`config.mk`:
```
export PLATFORM = asap7
export DESIGN_NAME = fetch_buffer
export DESIGN_NICKNAME = d
export VERILOG_FILES = /design/src/rtl/fetch_buffer.sv
export SDC_FILE = /design/constraint.sdc
export NUM_CORES = 1
export LEC_CHECK = 0
export BUFFER_PORTS_ARGS = -buffer_cell BUFx2_ASAP7_75t_R
export CORE_ASPECT_RATIO = 1.25
export CORE_MARGIN = 1
export CORE_UTILIZATION = 66
export CORNER = BC
export CTS_BUF_LIST = BUFx4_ASAP7_75t_R
export CTS_CLUSTER_SIZE = 24
export DETAILED_ROUTE_END_ITERATION = 10
export PLACE_DENSITY = 0.91
export SLEW_MARGIN = 0
export SYNTH_ARGS = -nofsm -noshare
export SYNTH_HDL_FRONTEND = slang
export SYNTH_SLANG_ARGS = --single-unit
```
`constraint.sdc`:
```
# times in ps, capacitances in fF
create_clock -name clk -period 309 [get_ports clk]
set_input_delay 30.9 -clock clk [delete_from_list [all_inputs] [get_ports clk]]
set_output_delay 30.9 -clock clk [all_outputs]
set_load 2 [all_outputs]
```
`src/rtl/fetch_buffer.sv`:
```
// Fetch buffer: circular FIFO decoupling the fetch stage from decode.
// Holds {instr, pc} pairs and raises stall one entry early to cover the in-flight fetch.
module fetch_buffer #(
   parameter int unsigned XLEN  = 32,
   parameter int unsigned DEPTH = 4
) (
   input  logic                       clk,
   input  logic                       reset,
   input  logic                       flush,
   input  logic                       in_valid,
   input  logic [XLEN-1:0]            in_instr,
   input  logic [XLEN-1:0]            in_pc,
   output logic                       stall_fetch_o,
   output logic                       out_valid,
   output logic [XLEN-1:0]            out_instr,
   output logic [XLEN-1:0]            out_pc,
   input  logic                       out_ready,
   output logic [$clog2(DEPTH):0]     count_o,
   output logic                       overflow_o
);

   localparam int unsigned PW = $clog2(DEPTH);
   localparam int unsigned CW = PW + 1;
   localparam logic [XLEN-1:0] NOP_INSTR = XLEN'(32'h0000_0013);

   logic [XLEN-1:0] instr_mem [DEPTH];
   logic [XLEN-1:0] pc_mem    [DEPTH];
   logic [PW-1:0]   wr_ptr;
   logic [PW-1:0]   rd_ptr;
   logic [CW-1:0]   count;
   logic            overflow;
   logic            full;
   logic            push;
   logic            pop;
   logic            drop;

   assign full      = (count == CW'(DEPTH));
   assign out_valid = (count != '0);
   assign pop       = out_valid && out_ready && !flush;
   // A full buffer still accepts when the head leaves in the same cycle.
   assign push      = in_valid && !flush && (!full || pop);
   assign drop      = in_valid && !flush && full && !pop;

   always_ff @(posedge clk) begin
      if (reset) begin
         wr_ptr   <= '0;
         rd_ptr   <= '0;
         count    <= '0;
         overflow <= 1'b0;
      end else if (flush) begin
         wr_ptr   <= '0;
         rd_ptr   <= '0;
         count    <= '0;
      end else begin
         if (push) wr_ptr <= wr_ptr + PW'(1);
         if (pop)  rd_ptr <= rd_ptr + PW'(1);
         case ({push, pop})
            2'b10:   count <= count + CW'(1);
            2'b01:   count <= count - CW'(1);
            default: count <= count;
         endcase
         if (drop) overflow <= 1'b1;
      end
   end

   // Storage is not reset; pointer and count state alone govern visibility.
   always_ff @(posedge clk) begin
      if (!reset && push) begin
         instr_mem[wr_ptr] <= in_instr;
         pc_mem[wr_ptr]    <= in_pc;
      end
   end

   always_comb begin
      out_instr = NOP_INSTR;
      out_pc    = '1;
      if (out_valid) begin
         out_instr = instr_mem[rd_ptr];
         out_pc    = pc_mem[rd_ptr];
      end
   end

   assign stall_fetch_o = (count >= CW'(DEPTH - 1));
   assign count_o       = count;
   assign overflow_o    = overflow;

endmodule

```
==> run_results.csv, run 1 <==
group,metric,value,unit
outcome,status,"finished, final reports clean",
critical_path,start_kind,"flop",
placement,post-dp-hpwl,2450,um
power_and_ir_drop,leakage,0.138,uW
critical_path,crit_required,278,ps
routing,route.detailed.drc,0,
synthesis,synth_seq_area_share,40.3,%
routing,viasPerCell,8.11,
synthesis,synth-seq-cells,266,
power_and_ir_drop,power_density,15900,nW/um^2
synthesis,synth-simple-area-share,22.9,%
sta,period_needed,300,ps
cts,clk_latency,71,ps
routing,drtIter0Drc,459,
routing,drt-total-wl,4550,um
cts,clock_sinks,266,
cells_and_area,stdcell_area,214,um^2
synthesis,synth_comb_area_leader,"compound AO/OA/AOI/OAI gates",
cells_and_area,antenna_cells,0,
placement,place_ws,79.5,ps
critical_path,crit_arrival,269,ps
sta,fin_ws,9.05,ps
synthesis,synth.avg_cell_area,0.122,um^2
routing,num_vias,15700,
placement,postPlaceCellArea,196,um^2
placement,io_buffers,138,
routing,drt_pass1_iterations,4,
sta,rsz0062_at_grt,"false",
run,max_cap_viol_count,0,
min_path,hold_class,"input port to flop",
synthesis,synth_nets,1649,
synthesis,synth_compound_gate_area_share,23.0,%
sta,fin_setup_tns,0,ps
critical_path,crit_fanout,44,
synthesis,ys_warn_count,1,
synthesis,syn-cell-area,192,um^2
critical_path,critPathKind,"flop to output pin",
routing,avgRoutedWirePerCell,2.35,um
die,start_util,66.9,%
synthesis,synth_most_common_cell,"DFFHQNx1",
sta,drv_slew,0,
synthesis,syn_inst,1580,
cts,htree_num_levels,2,
grt,grt_first_pass_wirelength,7090,um
sta,finalSetupViolCount,0,
placement,gp_congestion,0.559,
sta,fin_crit_sh,97.1,%
synthesis,yosys.area.top_type,"DFFHQNx1",
die,die_w,17.3,um
critical_path,cp-end-kind,"output pin",
sta,fmax,3330,MHz
cells_and_area,drive_above_1_share,42.5,%
critical_path,cp_num_buf_inv,2,
cells_and_area,syn2layout_area_growth,11.0,%
sta,worstMarginPinSlew,243,ps
synthesis,post_synth_xor_area_fraction,0.167,%
cts,numCtsBuffers,44,
cells_and_area,fill_cells,1391,
synthesis,synth_area_leaders,"DFFHQNx1, OA21x2, OR4x1",
cts,tritoncts,"built",
die,die_h,21.1,um
grt,grt_max_degree,148,
cells_and_area,nets,1832,
critical_path,reg2reg_slack,74,ps
power_and_ir_drop,vdd_drop_max,0.00587,V
synthesis,synth_common_cells,"DFFHQNx1, INVx1, OA21x2, OR4x1, NAND2x1",
grt,grt_pass1_vias,14400,
die,core.rowCount,70,
synthesis,synth_top_area_share,40.3,%
cts,clk_pin_slew,14,ps
synthesis,synth_adder_area_share,0,%
critical_path,cpPeakStageDelay,62,ps
routing,dr_wl_m4,619,um
sta,hold_viol,0,
cts,root_buffer,"BUFx4",
sta,fin_skew,4.57,ps
sta,slew_headroom,24.1,%
routing,m2_length,1440,um
critical_path,slowest_stage,"DFFHQNx3",
routing,ant_nets,0,
die,die_area,364,um^2
die,core-area,288,um^2
routing,wl_m3,2340,um
die,io_pins,139,
synthesis,async_flop_share,0,%
synthesis,synthFlopType,"DFFHQNx1",
grt,grt_overflow,0,
grt,grt_util_all_layers,14.4,%
cts,cts.path.max_buffers,3,
synthesis,synth_cell_types,27,
critical_path,cp_top_family,"flip-flops",
critical_path,critical_path.cell_chain,"BUFx3 -> OA211x2 -> OA21x2 -> BUFx2",
-- layer usage --
layer / vias up / part of all wire (%) / global-route usage, %
M1: 5832 / - / -
M2: 8243 / 32 / 32.2
M3: 1466 / 52 / 30.9
M4: 167 / 14 / 3.31
M5: 0 / 3.3 / 3.51
M6: 0 / 0 / 0
M7: - / 0 / 0
-- path summary, 6_finish.rpt --
check | startpoint | to | cells after the start
max reg2reg | count_o[0] | pc_mem[3][27] | 4
min | in_instr[8] | instr_mem[1][8] | 4
max | flop | out_instr[24] | 4
min reg2reg | rd_ptr[0] | flop | 2
-- layout by cell type, fill, tap and decap left out --
cell	synthesis	routed
BUFx2	100	272
DFFHQNx1	266	264
INVx1	265	262
OA21x2	226	226
OR4x1	193	193
NAND2x1	131	129
OA211x2	129	129
BUFx4	0	72
AO21x1	66	66
AND4x1	65	64
OR3x1	40	40
BUFx3	43	23
INVx2	2	12
AND3x1	7	7
BUFx6f	16	6
OAI21x1	4	4
AND2x2	4	4
AND4x2	2	3
OR4x2	3	3
NAND2x2	0	2
NOR3x2	2	2
XOR2x2	2	2
NOR2x1	2	2
NOR3x1	2	2
DFFHQNx3	0	2
INVx3	1	1
INVx4	1	1
OR2x2	1	1
BUFx16f	0	1
BUFx24	0	1
-- what timing repair did --
item                                    in CTS  in global routing
endpoints found under the hold margin      264                  0
hold buffers                               134                  0
setup buffers                                0                  0
resized for setup                            0                  4
endpoints found under the setup margin       0                 52
-- through the flow --
step	power [uW]	hold WS, ps	std cells	util [%]
3_5_place_dp	2350	45.9	1722	68.0
2_1_floorplan	2260	27.2	1580	-
4_1_cts	3380	4.52	1935	74.1
3_3_place_gp	2340	45.7	1722	68.0
6_report	3390	6.93	1936	74.2
5_1_grt	3470	3.65	1936	74.2
-- tightest hold or removal path, delay by kind of cell --
kind                   cells  cell delay (ps)
and+or+nand+nor            1               12
buffers and inverters      2               24
AOI/OAI and AO/OA          1               12
-- flip-flops by register name (all words and copies together), names as in the netlist, named ones only --
register    flops
overflow_o      1
count_o         3
rd_ptr          2
instr_mem     128
wr_ptr          2
pc_mem        128
-- cells by family after synthesis --
| group | after synthesis |
|---|---|
| AND/OR/NAND/NOR | 452 |
| buffers and inverters | 435 |
| AO/OA/AOI/OAI | 425 |
| flip-flops | 266 |
| XOR/XNOR | 2 |
-- report_power, final --
| group | total [uW] | internal (uW) | switching, uW |
|---|---|---|---|
| registers | 1720 | 1600 | 120 |
| clock network | 1030 | 555 | 478 |
| logic | 641 | 384 | 256 |
| total | 3390 | 2540 | 855 |
-- final cells by class --
cell class                 instances  area (um^2)  area share, %
clock buffer                      72         7.35           3.44
timing repair buffer             303         23.5           11.0
inverter                         269         11.9           5.58
tap                              140         4.08           1.91
sequential                       266         77.6           36.3
multi-input combinational        879         88.8           41.6
clock inverter                     7        0.408          0.191
No activity file was read; power rests on OpenSTA's default activity.
==> inputs of run 2 (changes only) <==
--- a/config.mk
+++ b/config.mk
@@ -13,6 +13,7 @@
 export CTS_BUF_LIST = BUFx4_ASAP7_75t_R
 export CTS_CLUSTER_SIZE = 24
 export DETAILED_ROUTE_END_ITERATION = 10
+export GPL_TIMING_DRIVEN = 0
 export PLACE_DENSITY = 0.91
 export SLEW_MARGIN = 0
 export SYNTH_ARGS = -nofsm -noshare
==> constraint.sdc (replaced) <==
# times in ps, capacitances in fF
create_clock -name clk -period 380 [get_ports clk]
set_input_delay 38 -clock clk [delete_from_list [all_inputs] [get_ports clk]]
set_output_delay 38 -clock clk [all_outputs]
set_load 2 [all_outputs]
==> run_results.csv, run 2 (synthesis gave the netlist of run 1 again) <==
group,metric,value,unit
critical_path,critPathKind,"flop to output pin",
cells_and_area,mostFrequentLayoutCells,"BUFx2, DFFHQNx1, INVx1",
power_and_ir_drop,vdd_drop_max,0.00371,V
sta,drv_slew,0,
routing,ant_nets,0,
die,core-area,288,um^2
critical_path,critPathMostFrequentCell,"BUFx2",
die,die_h,21.1,um
power_and_ir_drop,pwr-share-comb,19.3,%
placement,gp_congestion,0.593,
die,core.rowCount,70,
grt,grt_pass1_vias,14400,
min_path,worstHoldStart,"in_pc[6]",
run,max_cap_viol_count,0,
routing,avgRoutedWirePerCell,2.39,um
cells_and_area,drive_above_1_share,43.7,%
critical_path,crit_fanout,10,
cells_and_area,syn2layout_area_growth,13.2,%
critical_path,crit_arrival,263,ps
cells_and_area,layout_commonest_cell,"BUFx2",
power_and_ir_drop,netSwitchingPower,677,uW
power_and_ir_drop,leakage,0.148,uW
routing,num_vias,15800,
cts,htree_num_levels,2,
routing,m2_length,1490,um
routing,drt-total-wl,4750,um
cells_and_area,antenna_cells,0,
critical_path,crit_required,342,ps
cells_and_area,fin_cells,1990,
routing,drtIter0Drc,245,
placement,place_inst,1856,
grt,grt_first_pass_wirelength,7220,um
cts,root_buffer,"BUFx4",
cts,numCtsBuffers,44,
sta,hold_viol,0,
power_and_ir_drop,p_sw_share,25.5,%
sta,rsz0062_at_grt,"false",
critical_path,cpPeakStageDelay,36,ps
sta,period_needed,301,ps
cts,clock_sinks,266,
outcome,status,"finished, final reports clean",
critical_path,start_kind,"flop",
grt,grt_overflow,0,
power_and_ir_drop,seq_power_share,52.6,%
critical_path,slowest_stage,"BUFx2",
power_and_ir_drop,clock_power_share,28.1,%
routing,dr_wl_m4,659,um
die,io_pins,139,
routing,viasPerCell,7.96,
sta,fin_setup_tns,0,ps
cts,post_cts_resized,0,
power_and_ir_drop,power_density,12200,nW/um^2
routing,route.detailed.drc,0,
sta,slew_headroom,82.7,%
cells_and_area,nets,1900,
cts,cts.path.max_buffers,3,
sta,fmax,3330,MHz
grt,grt_max_degree,11,
routing,wl_m3,2440,um
cts,clk_pin_slew,14,ps
die,die_w,17.3,um
placement,io_buffers,136,
critical_path,rr_startpoint,"count_o[1]",
die,die_area,364,um^2
sta,fin_crit_sh,79.1,%
critical_path,critical_path.cell_chain,"BUFx2 -> BUFx2 -> BUFx2 -> NAND2x1 -> OA211x2 -> OR3x1 -> BUFx2",
cts,tritoncts,"built",
sta,worstMarginPinSlew,55.3,ps
min_path,hold_class,"input port to flop",
critical_path,cp-end-kind,"output pin",
power_and_ir_drop,intPower,1980,uW
die,start_util,66.9,%
grt,grt_util_all_layers,15.1,%
sta,finalSetupViolCount,0,
sta,fin_skew,4.06,ps
cts,clk_latency,71,ps
cells_and_area,fill_cells,1394,
routing,drt_pass1_iterations,4,
placement,post-dp-hpwl,3290,um
[run 2: changes by cell type in the layout (fill, tap and decap cells not counted), sizes merged]
| cell | delta |
|---|---|
| BUF | +55 |
| INV | -1 |
[run 2: power groups by stage]
stage          combinational, uW  sequential, uW  clock, uW
4_1_cts                      509            1400        741
2_1_floorplan                416            1420          0
3_5_place_dp                 488            1430          0
3_3_place_gp                 482            1430          0
6_report                     513            1400        746
5_1_grt                      533            1410        776
[run 2: worst max-delay path, delay by kind of cell, from the launching register on]
family / cells / cell delay (ps)
flops: 1 / 36
compound gates: 1 / 27
buf+inv: 4 / 95
simple gates: 2 / 31
[run 2: worst paths after layout]
path	end	slack (ps)	depth (start not counted)
hold reg to reg	instr_mem[2][24]	47	2
hold / removal	pc_mem[0][6]	4	4
setup / recovery	out_pc[3]	79	7
setup reg to reg	pc_mem[2][30]	163	6
[run 2: area by class of cell]
type,instances,area (um^2),area share (%)
clock buffers,59,6.02,2.76
well taps,140,4.08,1.87
repair buffers,205,14.9,6.86
plain buffers,166,14.3,6.59
flip-flops and latches,266,77.6,35.6
inverters,269,11.9,5.45
multi-input cells,879,88.7,40.7
clock inverters,6,0.350,0.161
[run 2: per-stage QoR]
stage / util (%) / hold slack, ps / worst slack [ps] / total power [uW] / area [um^2]
finish: 75.7 / 4.17 / 79.3 / 2660 / 218
global route: 75.7 / 0.176 / 72.2 / 2710 / 218
CTS: 75.7 / 2.09 / 81.0 / 2650 / 218
detailed placement: 71.7 / 45.8 / 156 / 1920 / 206
global placement: 71.7 / 45.7 / 157 / 1910 / 206
floorplan: - / 34.3 / 185 / 1840 / 192
[run 2: per-layer routing]
| metal | part of all wire [%] | track usage [%] |
|---|---|---|
| M3 | 51 | 33.2 |
| M2 | 31 | 32.7 |
| M6 | 0.084 | 0 |
| M7 | 0 | 0 |
| M5 | 3.5 | 3.82 |
| M4 | 14 | 3.45 |
[run 2: timing repair]
action,4_1_cts,5_1_grt
endpoints found under the hold margin,69,0
hold buffers,69,0
setup endpoints to repair,0,0
setup buffers,0,0
